==> config.mk <==
export PLATFORM = ihp-sg13g2
export DESIGN_NAME = filter_in
export DESIGN_NICKNAME = d
export VERILOG_FILES = /design/src/rtl/filter_in.sv
export SDC_FILE = /design/constraint.sdc
export NUM_CORES = 1
export LEC_CHECK = 0
export ABC_AREA = 1
export ABC_CLOCK_PERIOD_IN_PS = 1000
export BUFFER_PORTS_ARGS = -buffer_cell sg13g2_buf_2
export CORE_MARGIN = 25
export CORE_UTILIZATION = 50
export CTS_CLUSTER_DIAMETER = 50
export DETAILED_ROUTE_END_ITERATION = 6
export PLACE_DENSITY = 0.81
export SYNTH_ARGS = -nofsm -noshare
export SYNTH_HDL_FRONTEND = slang
export SYNTH_SLANG_ARGS = --single-unit
export TNS_END_PERCENT = 1
==> constraint.sdc <==
create_clock -name clk -period 1 [get_ports clk]
set_input_delay 0.25 -clock clk [delete_from_list [all_inputs] [get_ports clk]]
set_output_delay 0.25 -clock clk [all_outputs]
set_load 0.01 [all_outputs]
==> src/rtl/filter_in.sv <==
// filter_in: AXI4-Stream ingress stage for the Sobel pipeline.
// Unpacks pixel words, buffers them through a two-entry skid buffer with a
// registered TREADY, and tags start-of-line / framing errors from a line counter.
module filter_in #(
    parameter int PIXEL       = 3,
    parameter int MEMORYWIDTH = 8,
    parameter int DATAWIDTH   = 32,
    parameter int LINE_WORDS  = 640
) (
    input  logic                         clk,
    input  logic                         ARESETN,
    input  logic [DATAWIDTH-1:0]         S_AXIS_TDATA,
    input  logic                         S_AXIS_TVALID,
    output logic                         S_AXIS_TREADY,
    input  logic                         S_AXIS_TLAST,
    output logic [MEMORYWIDTH*PIXEL-1:0] packed_pix,
    output logic                         o_strobe,
    input  logic                         i_busy,
    output logic                         out_tlast,
    output logic                         out_sol,
    output logic                         o_len_err
);

    localparam int PW = MEMORYWIDTH * PIXEL;
    localparam int CW = $clog2(LINE_WORDS);
    localparam logic [CW-1:0] LAST_IDX = CW'(LINE_WORDS - 1);

    // Output register (presented word)
    logic [PW-1:0] outData_q, outData_d;
    logic          outLast_q, outLast_d;
    logic          outSol_q,  outSol_d;
    logic          outValid_q, outValid_d;

    // Skid register (word caught while the output is stalled)
    logic [PW-1:0] skData_q, skData_d;
    logic          skLast_q, skLast_d;
    logic          skSol_q,  skSol_d;
    logic          skValid_q, skValid_d;

    logic          ready_q, ready_d;
    logic [CW-1:0] wcnt_q, wcnt_d;
    logic          lenErr_q, lenErr_d;

    logic [PW-1:0] inPix;
    logic          inSol;
    logic          accept;
    logic          outFree;
    logic          atLineEnd;
    logic          unusedBits;

    // Pixel k lives one byte-slot above its output position, so the whole
    // payload is one contiguous slice starting just past the dropped low byte.
    assign inPix      = S_AXIS_TDATA[MEMORYWIDTH +: PW];
    assign unusedBits = ^S_AXIS_TDATA;
    assign inSol      = (wcnt_q == '0);
    assign atLineEnd  = (wcnt_q == LAST_IDX);
    assign accept     = S_AXIS_TVALID && ready_q;
    assign outFree    = !outValid_q || !i_busy;

    // Next state: refill OUT from SK first (keeps order), otherwise from the
    // input; catch the input in SK when OUT is stalled; advance the line counter.
    always_comb begin
        outData_d  = outData_q;
        outLast_d  = outLast_q;
        outSol_d   = outSol_q;
        outValid_d = outValid_q;
        skData_d   = skData_q;
        skLast_d   = skLast_q;
        skSol_d    = skSol_q;
        skValid_d  = skValid_q;
        wcnt_d     = wcnt_q;
        lenErr_d   = lenErr_q;

        if (outFree) begin
            if (skValid_q) begin
                outData_d  = skData_q;
                outLast_d  = skLast_q;
                outSol_d   = skSol_q;
                outValid_d = 1'b1;
                skValid_d  = 1'b0;
            end else if (accept) begin
                outData_d  = inPix;
                outLast_d  = S_AXIS_TLAST;
                outSol_d   = inSol;
                outValid_d = 1'b1;
            end else begin
                outValid_d = 1'b0;
            end
        end else if (accept) begin
            skData_d  = inPix;
            skLast_d  = S_AXIS_TLAST;
            skSol_d   = inSol;
            skValid_d = 1'b1;
        end

        if (accept) begin
            if (S_AXIS_TLAST || atLineEnd) begin
                wcnt_d = '0;
                if (S_AXIS_TLAST != atLineEnd) begin
                    lenErr_d = 1'b1;
                end
            end else begin
                wcnt_d = wcnt_q + CW'(1);
            end
        end

        ready_d = !skValid_d;
    end

    // State registers, cleared asynchronously while ARESETN is low
    always_ff @(posedge clk or negedge ARESETN) begin
        if (!ARESETN) begin
            outData_q  <= '0;
            outLast_q  <= 1'b0;
            outSol_q   <= 1'b0;
            outValid_q <= 1'b0;
            skData_q   <= '0;
            skLast_q   <= 1'b0;
            skSol_q    <= 1'b0;
            skValid_q  <= 1'b0;
            ready_q    <= 1'b0;
            wcnt_q     <= '0;
            lenErr_q   <= 1'b0;
        end else begin
            outData_q  <= outData_d;
            outLast_q  <= outLast_d;
            outSol_q   <= outSol_d;
            outValid_q <= outValid_d;
            skData_q   <= skData_d;
            skLast_q   <= skLast_d;
            skSol_q    <= skSol_d;
            skValid_q  <= skValid_d;
            ready_q    <= ready_d;
            wcnt_q     <= wcnt_d;
            lenErr_q   <= lenErr_d;
        end
    end

    assign S_AXIS_TREADY = ready_q;
    assign packed_pix    = outData_q;
    assign o_strobe      = outValid_q;
    assign out_tlast     = outLast_q;
    assign out_sol       = outSol_q;
    assign o_len_err     = lenErr_q;

endmodule
==> results.sh, run 1 <==
export IMPL_outcome="finished, violations left"
export IMPL_failed_checks="fanout limit"
export IMPL_slowest_delay_ns=0.22
export IMPL_drcViolationCount=0
export IMPL_synth_cell_types=20
export IMPL_synth_most_common_cell="dfrbpq_1"
export IMPL_gp_congestion=0.5046
export IMPL_grtUsageTotal_pct=5.562
export IMPL_hpwlAfterDp_mm=7.579
export IMPL_clock_path_buffers=2
export IMPL_final_setup_viol_count=0
export IMPL_cts_root_buf="buf_4"
export IMPL_cp_arrival_ns=1.13
export IMPL_leakage_nw=295.7
export IMPL_placed_cell_area_sq_um=6214
export IMPL_tap_cells=0
export IMPL_core_sq_um=10780
export IMPL_cp_required_ns=1.20
export IMPL_muxShareOfSynthArea_pct=8.360
export IMPL_start_util_pct=52.36
export IMPL_postSynthCellCount=308
export IMPL_ioPinCount=66
export IMPL_drv_fanout=1
export IMPL_dieArea_sq_um=24410
export IMPL_reg2reg_depth=7
export IMPL_clk_latency_ns=0.32
export IMPL_cp_max_fo=5
export IMPL_finalHoldViolCount=0
export IMPL_clock_skew_final_ns=0.003194
export IMPL_yosysTopAreaCell="dfrbpq_1"
export IMPL_first_global_vias=2371
export IMPL_hold_class="in -> reg"
export IMPL_antenna_found_initial=0
export IMPL_path_class="reg -> reg"
export IMPL_path_cells="nand2_2 > nor2b_2 > nand3_1 > nand2_1 > nand2_2 > inv_2 > nor3_1"
export IMPL_start_kind="flip-flop"
export IMPL_irDropWorstVdd_uv=6588
export IMPL_yosys_warnings=1
export IMPL_tightest_slew_ns=0.2403
export IMPL_crit_top_cell="nand2_2"
export IMPL_cp_depth=7
export IMPL_cts_hold_buf=0
export IMPL_fp_dieH_um=156.2
export IMPL_final_max_slew_viol_count=0
export IMPL_wirelength_mm=9.546
export IMPL_postRouteAntennaNets=0
export IMPL_fp_row_count=27
export IMPL_worst_path_buf_inv=1
export IMPL_die_w_um=156.2
export IMPL_ys_top_cells_by_area="dfrbpq_1, mux2_1, nor2_1"
export IMPL_end_kind="flip-flop"
export IMPL_cts_tree="built"
export IMPL_relSlewSlack_pct=90.42
export IMPL_power_density_nw_per_um2=1217
export IMPL_grt_max_degree=17
export IMPL_area_growth_synth_to_final_pct=18.71
export IMPL_hold_depth=3
export IMPL_synth_top_cell_area_share_pct=57.30
export IMPL_clk_pin_slew_ns=0.03
export IMPL_vias_per_cell=5.459
export IMPL_fin_crit_ns=0.9257
export IMPL_wl_per_cell_um=22.36
export IMPL_cts_buffers=17
export IMPL_drive_gt1_share_pct=23.65
export IMPL_cap_violations=0
export IMPL_synth_xor_area_share_pct=0.2572
export IMPL_cts_max_level=4
export IMPL_cts_sinks=66
export IMPL_utilization_pct=62.15
export IMPL_ys_seq_area_share_pct=57.30
export IMPL_numPortBuffers=57
export IMPL_ctsResizeCount=0
export IMPL_synth_comb_area_leader="simple AND/OR/NAND/NOR gates"
export IMPL_cp_top_family="simple AND/OR/NAND/NOR gates"
export IMPL_postCtsSetupRepairBufs=0
export IMPL_dr_pass1_iters=4
export IMPL_ys_flop_type="dfrbpq_1"
export IMPL_syn_area_sq_um=5643
export IMPL_nNetsFinal=452
export IMPL_synth_compound_area_share_pct=8.842
export IMPL_syn_avg_cell_area_sq_um=18.32
export IMPL_syn_nets=345
export IMPL_min_period_over_period_pct=92.57
export IMPL_design_area_sq_um=6699
export IMPL_grt_pass1_wl_mm=15.03
export IMPL_grt_overflow=0
export IMPL_fmax_mhz=1080
export IMPL_synth_seq_cells=66
export IMPL_crit_slowest_cell="dfrbpq_1"
export IMPL_drtIter0Drc=167
export IMPL_grt_setup_unrepaired="yes"
export IMPL_synth_simple_gate_area_share_pct=15.27
export IMPL_antennaDiodeCount=0
export IMPL_hold_ws_ns=0.1097
export IMPL_num_vias=2331
export IMPL_ys_top_cells_by_count="dfrbpq_1, nor2_1, nand2_1"
==> where the power goes <==
group | switching, W | internal, W
registers | 0.000280 | 0.00458
logic | 0.000624 | 0.000685
clock network | 0.000741 | 0.00124
total | 0.00164 | 0.00651
==> cell usage in the layout (no fill, tap or decap), types with 19 or more instances in the layout <==
cell type / instances
o21ai_1: 27
inv_1: 47
mux2_1: 26
buf_2: 63
buf_1: 36
nand2_1: 34
buf_8: 19
a21oi_1: 28
nor2_1: 42
dfrbpq_1: 65
==> sequential cells by signal (all words and copies together) (netlist names) <==
name,cells
packed_pix,24
skValid_q,1
S_AXIS_TREADY,1
skSol_q,1
out_tlast,1
out_sol,1
o_strobe,1
skLast_q,1
wcnt_q,10
o_len_err,1
skData_q,24
==> path summary, 6_finish.rpt <==
kind	start	endpoint	slack [ns]
worst max-delay path	wcnt_q[0]$_DFFE_PN0P_	wcnt_q[2]$_DFFE_PN0P_	0.07
worst min-delay path	S_AXIS_TDATA[9]	skData_q[1]$_DFFE_PN0P_	0.11
worst max register to register	wcnt_q[0]$_DFFE_PN0P_	wcnt_q[2]$_DFFE_PN0P_	0.07
worst min register to register	o_len_err$_DFFE_PN0P_	o_len_err$_DFFE_PN0P_	0.29
max in group asynchronous	ARESETN	packed_pix[23]$_DFFE_PN0P_	0.32
min in group asynchronous	ARESETN	wcnt_q[8]$_DFFE_PN0P_	0.18
==> stage by stage <==
stage          setup WS, ns  instances  setup TNS (ns)  power, W
6_report            0.07434        427               0  0.008152
3_5_place_dp       -0.02529        396         -0.2379  0.006222
5_1_grt            -0.01370        427        -0.01372  0.008553
2_1_floorplan        0.1280        308               0  0.005688
3_3_place_gp      -0.003416        395       -0.005734  0.006152
4_1_cts             0.05842        427               0  0.008234
==> per-layer routing <==
metal | wire length [um] | global-route usage [%] | share of wire [%]
Metal2 | 5372 | 14.44 | 56
Metal4 | 184 | 0 | 1.9
Metal5 | 0 | 0 | 0
Metal3 | 3989 | 8.486 | 42
==> worst reg2reg max path, delay by kind of cell (launching register included) <==
family                 cells  stage delay [ns]
buffers and inverters      1             0.08
flip-flops                 1             0.22
AND/OR/NAND/NOR            6             0.51
==> area by class of cell <==
cell class              count  area (sq um)
multi-input cells         190          1862
inverters                  36         201.4
clock inverters            14         76.20
clock buffers              17         391.9
fillers                   563          4079
flip-flops and latches     66          3235
repair buffers            104         932.6
==> cells by family after synthesis <==
family / count (synthesis)
AND/OR/NAND/NOR: 108
flip-flops: 66
AO/OA/AOI/OAI: 55
buffers and inverters: 52
multiplexers: 26
XOR/XNOR: 1
(Power assumes the default switching activity.)
==> inputs of run 2 (changes only) <==
MAX_ROUTING_LAYER = Metal4   (was unset)
==> run 2 against run 1 <==
Against the previous run: the flow still finishes with violations (fanout limit); sequential power hardly changed; clock-buffer cell count stayed put; critical path depth stayed put; highest routed layer unchanged; register-to-register slack hardly changed; design area stayed put.
==> results.sh, run 2 (synthesized netlist as in run 1, its figures left out) <==
export IMPL_cts_root_buf="buf_4"
export IMPL_fp_row_count=27
export IMPL_failed_checks="fanout limit"
export IMPL_relSlewSlack_pct=90.59
export IMPL_grt_setup_unrepaired="yes"
export IMPL_leakage_nw=295.7
export IMPL_drcViolationCount=0
export IMPL_drv_fanout=1
export IMPL_wirelength_mm=9.585
export IMPL_vias_per_cell=5.506
export IMPL_tightest_slew_ns=0.2358
export IMPL_hold_ws_ns=0.1076
export IMPL_grt_pass1_wl_mm=15.08
export IMPL_first_global_vias=2380
export IMPL_antenna_found_initial=0
export IMPL_drive_gt1_share_pct=23.65
export IMPL_cp_depth=7
export IMPL_tap_cells=0
export IMPL_hold_depth=3
export IMPL_cp_required_ns=1.20
export IMPL_cts_buffers=17
export IMPL_die_w_um=156.2
export IMPL_final_max_slew_viol_count=0
export IMPL_power_frac_seq_pct=59.6
export IMPL_ctsResizeCount=0
export IMPL_cap_violations=0
export IMPL_cp_max_fo=5
export IMPL_path_cells="nand2_2 > nor2b_2 > nand3_1 > nand2_1 > nand2_2 > inv_2 > nor3_1"
export IMPL_hpwlAfterDp_mm=7.579
export IMPL_outcome="finished, violations left"
export IMPL_num_vias=2351
export IMPL_grt_max_degree=17
export IMPL_p_sw_w=0.001650
export IMPL_antennaDiodeCount=0
export IMPL_clk_latency_ns=0.32
export IMPL_cp_arrival_ns=1.14
export IMPL_power_w=0.008157
export IMPL_cp_top_family="simple AND/OR/NAND/NOR gates"
export IMPL_area_growth_synth_to_final_pct=18.71
export IMPL_fin_crit_ns=0.9347
export IMPL_fp_dieH_um=156.2
export IMPL_dieArea_sq_um=24410
export IMPL_cts_hold_buf=0
export IMPL_p_clk_share_pct=24.4
export IMPL_fmax_mhz=1070
export IMPL_power_density_nw_per_um2=1218
export IMPL_irDropWorstVdd_uv=6593
export IMPL_end_kind="flip-flop"
export IMPL_power_internal_w=0.006507
export IMPL_ioPinCount=66
export IMPL_grt_overflow=0
export IMPL_hold_class="in -> reg"
export IMPL_clk_pin_slew_ns=0.03
export IMPL_cts_max_level=4
export IMPL_crit_top_cell="nand2_2"
export IMPL_fillers=563
export IMPL_numPortBuffers=57
export IMPL_cts_tree="built"
export IMPL_dr_pass1_iters=4
export IMPL_final_setup_viol_count=0
export IMPL_reg2reg_depth=7
export IMPL_clock_skew_final_ns=0.003554
export IMPL_wl_per_cell_um=22.45
export IMPL_layout_common_cells="dfrbpq_1, buf_2, inv_1"
export IMPL_grtUsageTotal_pct=7.730
export IMPL_swShare_pct=20.23
export IMPL_postCtsSetupRepairBufs=0
export IMPL_start_util_pct=52.36
export IMPL_path_class="reg -> reg"
export IMPL_core_sq_um=10780
export IMPL_wl_metal3_mm=4.010
export IMPL_finalHoldViolCount=0
export IMPL_gp_congestion=0.6230
export IMPL_final_common_cell="dfrbpq_1"
export IMPL_start_kind="flip-flop"
export IMPL_wl_metal2_mm=5.400
export IMPL_crit_slowest_cell="dfrbpq_1"
export IMPL_drtIter0Drc=138
export IMPL_worst_path_buf_inv=1
export IMPL_cts_sinks=66
export IMPL_wl_metal4_um=174
export IMPL_combPwrFrac_pct=16.0
export IMPL_slowest_delay_ns=0.22
export IMPL_nNetsFinal=452
export IMPL_postRouteAntennaNets=0
export IMPL_clock_path_buffers=2
export IMPL_min_period_over_period_pct=93.47
-- run 2: cell counts in the layout (fill, tap and decap cells not counted) --
Identical to the previous run, type by type.
-- run 2: metrics by stage --
step,worst slack [ns],setup TNS [ns],util [%],area (sq um),instances
final,0.06534,0,62.15,6699,427
after global placement,-0.003416,-0.005734,57.59,6207,395
after CTS,0.05842,0,62.00,6682,427
after global routing,-0.01370,-0.01439,62.15,6699,427
after detailed placement,-0.02529,-0.2379,57.66,6214,396
after floorplan,0.1280,0,-,5643,308
-- run 2: worst paths after layout --
path / slack, ns / from / endpoint
max: 0.07 / wcnt_q[0]$_DFFE_PN0P_ / wcnt_q[2]$_DFFE_PN0P_
min reg2reg: 0.28 / o_len_err$_DFFE_PN0P_ / o_len_err$_DFFE_PN0P_
min: 0.11 / S_AXIS_TDATA[9] / skData_q[1]$_DFFE_PN0P_
min in group asynchronous: 0.18 / ARESETN / wcnt_q[8]$_DFFE_PN0P_
max in group asynchronous: 0.32 / ARESETN / packed_pix[23]$_DFFE_PN0P_
max reg2reg: 0.07 / wcnt_q[0]$_DFFE_PN0P_ / wcnt_q[2]$_DFFE_PN0P_
-- run 2: cell type report --
| class | instances | area [sq um] | area share [%] |
|---|---|---|---|
| flip-flops and latches | 66 | 3235 | 48.29 |
| multi-input cells | 190 | 1862 | 27.79 |
| repair buffers | 104 | 932.6 | 13.92 |
| clock buffers | 17 | 391.9 | 5.850 |
| inverters | 36 | 201.4 | 3.006 |
| clock inverters | 14 | 76.20 | 1.138 |
-- run 2: power by group through the flow --
| stage | Clock, W | Sequential [W] | Combinational (W) |
|---|---|---|---|
| 2_1_floorplan | 0 | 0.00490 | 0.000790 |
| 3_3_place_gp | 0 | 0.00486 | 0.00129 |
| 3_5_place_dp | 0 | 0.00489 | 0.00133 |
| 4_1_cts | 0.00203 | 0.00486 | 0.00134 |
| 5_1_grt | 0.00215 | 0.00494 | 0.00147 |
| 6_report | 0.00199 | 0.00486 | 0.00131 |
-- run 2: metal layers --
layer	vias up	track usage, %	share of wire, %
Metal1	1274	-	-
Metal2	1034	14.40	56
Metal3	43	8.544	42
Metal4	0	0	1.8
Metal5	-	-	0
-- run 2: worst register-to-register path, delay by kind of cell, from the launching register on --
kind / cells / stage delay [ns]
and+or+nand+nor: 6 / 0.51
buffers and inverters: 1 / 0.08
DFF: 1 / 0.22
==> inputs of run 3 (changes only) <==
CORE_MARGIN = 20   (was 25)
==> run 3 against run 2 <==
Against the previous run: the run still ends with fanout limit unresolved; fmax rose by 3.6%; final cell count decreased by 0.70%; design area is 1.3% higher; clock skew is 0.00081 ns lower; global-route usage grew 1.3 points; hold slack lost 0.0087 ns; combinational power is 5% higher.
==> results.sh, run 3 (synthesized netlist as in run 1, its figures left out) <==
export IMPL_drive_gt1_share_pct=25.00
export IMPL_numPortBuffers=57
export IMPL_start_kind="flip-flop"
export IMPL_cp_depth=5
export IMPL_hold_ws_ns=0.09896
export IMPL_cp_arrival_ns=1.11
export IMPL_clk_pin_slew_ns=0.03
export IMPL_end_kind="flip-flop"
export IMPL_clk_latency_ns=0.33
export IMPL_cp_required_ns=1.21
export IMPL_r2r_end="packed_pix[18]$_DFFE_PN0P_"
export IMPL_reg2reg_from="skValid_q$_DFF_PN0_"
export IMPL_clock_skew_final_ns=0.002747
export IMPL_slowest_delay_ns=0.23
export IMPL_die_w_um=146.2
export IMPL_fin_crit_ns=0.9025
export IMPL_clock_path_buffers=2
export IMPL_cts_max_level=4
export IMPL_start_util_pct=52.36
export IMPL_drcViolationCount=0
export IMPL_grt_setup_unrepaired="no"
export IMPL_hpwlAfterDp_mm=7.513
export IMPL_wl_metal2_mm=5.658
export IMPL_cts_sinks=66
export IMPL_gp_congestion=0.6167
export IMPL_fp_dieH_um=146.2
export IMPL_vias_per_cell=5.550
export IMPL_fin_setup_tns_ns=0
export IMPL_cp_top_family="buffers and inverters"
export IMPL_wirelength_mm=9.804
export IMPL_grtUsageTotal_pct=9.045
export IMPL_nNetsFinal=449
export IMPL_postCtsSetupRepairBufs=0
export IMPL_num_vias=2353
export IMPL_crit_slowest_cell="dfrbpq_1"
export IMPL_drtIter0Drc=122
export IMPL_relSlewSlack_pct=90.60
export IMPL_cp_max_fo=8
export IMPL_postRouteAntennaNets=0
export IMPL_final_max_slew_viol_count=0
export IMPL_leakage_nw=302.4
export IMPL_dr_pass1_iters=4
export IMPL_first_global_vias=2365
export IMPL_cap_violations=0
export IMPL_worst_path_buf_inv=2
export IMPL_place_worst_setup_slack_ns=0.01163
export IMPL_cts_root_buf="buf_4"
export IMPL_dp_cells=393
export IMPL_cts_tree="built"
export IMPL_crit_top_cell="buf_1"
export IMPL_area_growth_synth_to_final_pct=20.23
export IMPL_path_class="reg -> reg"
export IMPL_core_sq_um=10780
export IMPL_reg2reg_depth=5
export IMPL_dieArea_sq_um=21380
export IMPL_ioPinCount=66
export IMPL_tap_cells=0
export IMPL_cts_hold_buf=0
export IMPL_drv_fanout=1
export IMPL_grt_max_degree=17
export IMPL_wl_metal4_um=203
export IMPL_antennaDiodeCount=0
export IMPL_irDropWorstVdd_uv=24610
export IMPL_hold_class="in -> reg"
export IMPL_final_common_cell="dfrbpq_1"
export IMPL_layout_common_cells="dfrbpq_1, buf_2, inv_1"
export IMPL_cts_buffers=17
export IMPL_r2r_slack_ns=0.1
export IMPL_final_setup_viol_count=0
export IMPL_outcome="finished, violations left"
export IMPL_fin_ws_ns=0.09748
export IMPL_wl_per_cell_um=23.12
export IMPL_endpoint="packed_pix[18]$_DFFE_PN0P_"
export IMPL_min_period_over_period_pct=90.25
export IMPL_antenna_found_initial=0
export IMPL_finalHoldViolCount=0
export IMPL_fp_row_count=27
export IMPL_path_cells="buf_1 > buf_1 > nand2_1 > o21ai_1 > mux2_1"
export IMPL_power_w=0.008251
export IMPL_critPathLaunch="skValid_q$_DFF_PN0_"
export IMPL_wl_metal3_mm=3.942
export IMPL_fmax_mhz=1108
export IMPL_failed_checks="fanout limit"
export IMPL_grt_overflow=0
export IMPL_tightest_slew_ns=0.2358
export IMPL_fin_cells=424
export IMPL_grt_pass1_wl_mm=15.44
export IMPL_power_density_nw_per_um2=1216
## run 3: cell count changes in the layout (fill, tap and decap cells not counted), sizes merged
| cell | delta |
|---|---|
| buf | -3 |
## run 3: metrics by stage
stage / util (%) / cell area, sq um
floorplan: - / 5643
global placement: 58.54 / 6309
detailed placement: 58.54 / 6309
CTS: 62.90 / 6779
global route: 62.95 / 6784
finish: 62.95 / 6784
## run 3: what timing repair did
| item | in CTS | in global routing |
|---|---|---|
| gates cloned | 0 | 0 |
| endpoints found under the setup margin | 1 | 1 |
| resized for setup | 1 | 1 |
## run 3: final cells by class
cell class / count / area, sq um
Clock buffer: 17 / 391.9
Clock inverter: 14 / 76.20
Fill cell: 517 / 3993
Inverter: 36 / 201.4
Multi-Input combinational cell: 190 / 1847
Sequential cell: 66 / 3233
Timing Repair Buffer: 101 / 1034
## run 3: metal layers
metal   up-vias  global-route usage [%]  part of all wire [%]
Metal2     1038                   17.59                    58
Metal5        -                       -                     0
Metal3       43                   9.427                    40
Metal4        0                       0                   2.1
Metal1     1272                       -                     -
## run 3: worst min path at each step
| stage | slack (ns) | from | end | cells after the start |
|---|---|---|---|---|
| floorplan | 0.28 | skSol_q$_DFFE_PN0P_ | skSol_q$_DFFE_PN0P_ | 2 |
| global placement | 0.27 | o_len_err$_DFFE_PN0P_ | o_len_err$_DFFE_PN0P_ | 2 |
| detailed placement | 0.29 | skData_q[10]$_DFFE_PN0P_ | skData_q[10]$_DFFE_PN0P_ | 2 |
| CTS | 0.09 | S_AXIS_TDATA[29] | skData_q[21]$_DFFE_PN0P_ | 3 |
| global route | 0.08 | S_AXIS_TDATA[20] | skData_q[12]$_DFFE_PN0P_ | 3 |
| finish | 0.1 | S_AXIS_TDATA[29] | skData_q[21]$_DFFE_PN0P_ | 3 |
## run 3: tightest hold or removal path, delay by kind of cell
family	cells	cell delay, ns
buffers and inverters	2	0.10
AO/OA/AOI/OAI	1	0.05
## run 3: report_power, final
group,switching (W),internal (W)
combinational,0.000643,0.000734
clock,0.000766,0.00125
sequential,0.000287,0.00458
total,0.00170,0.00655
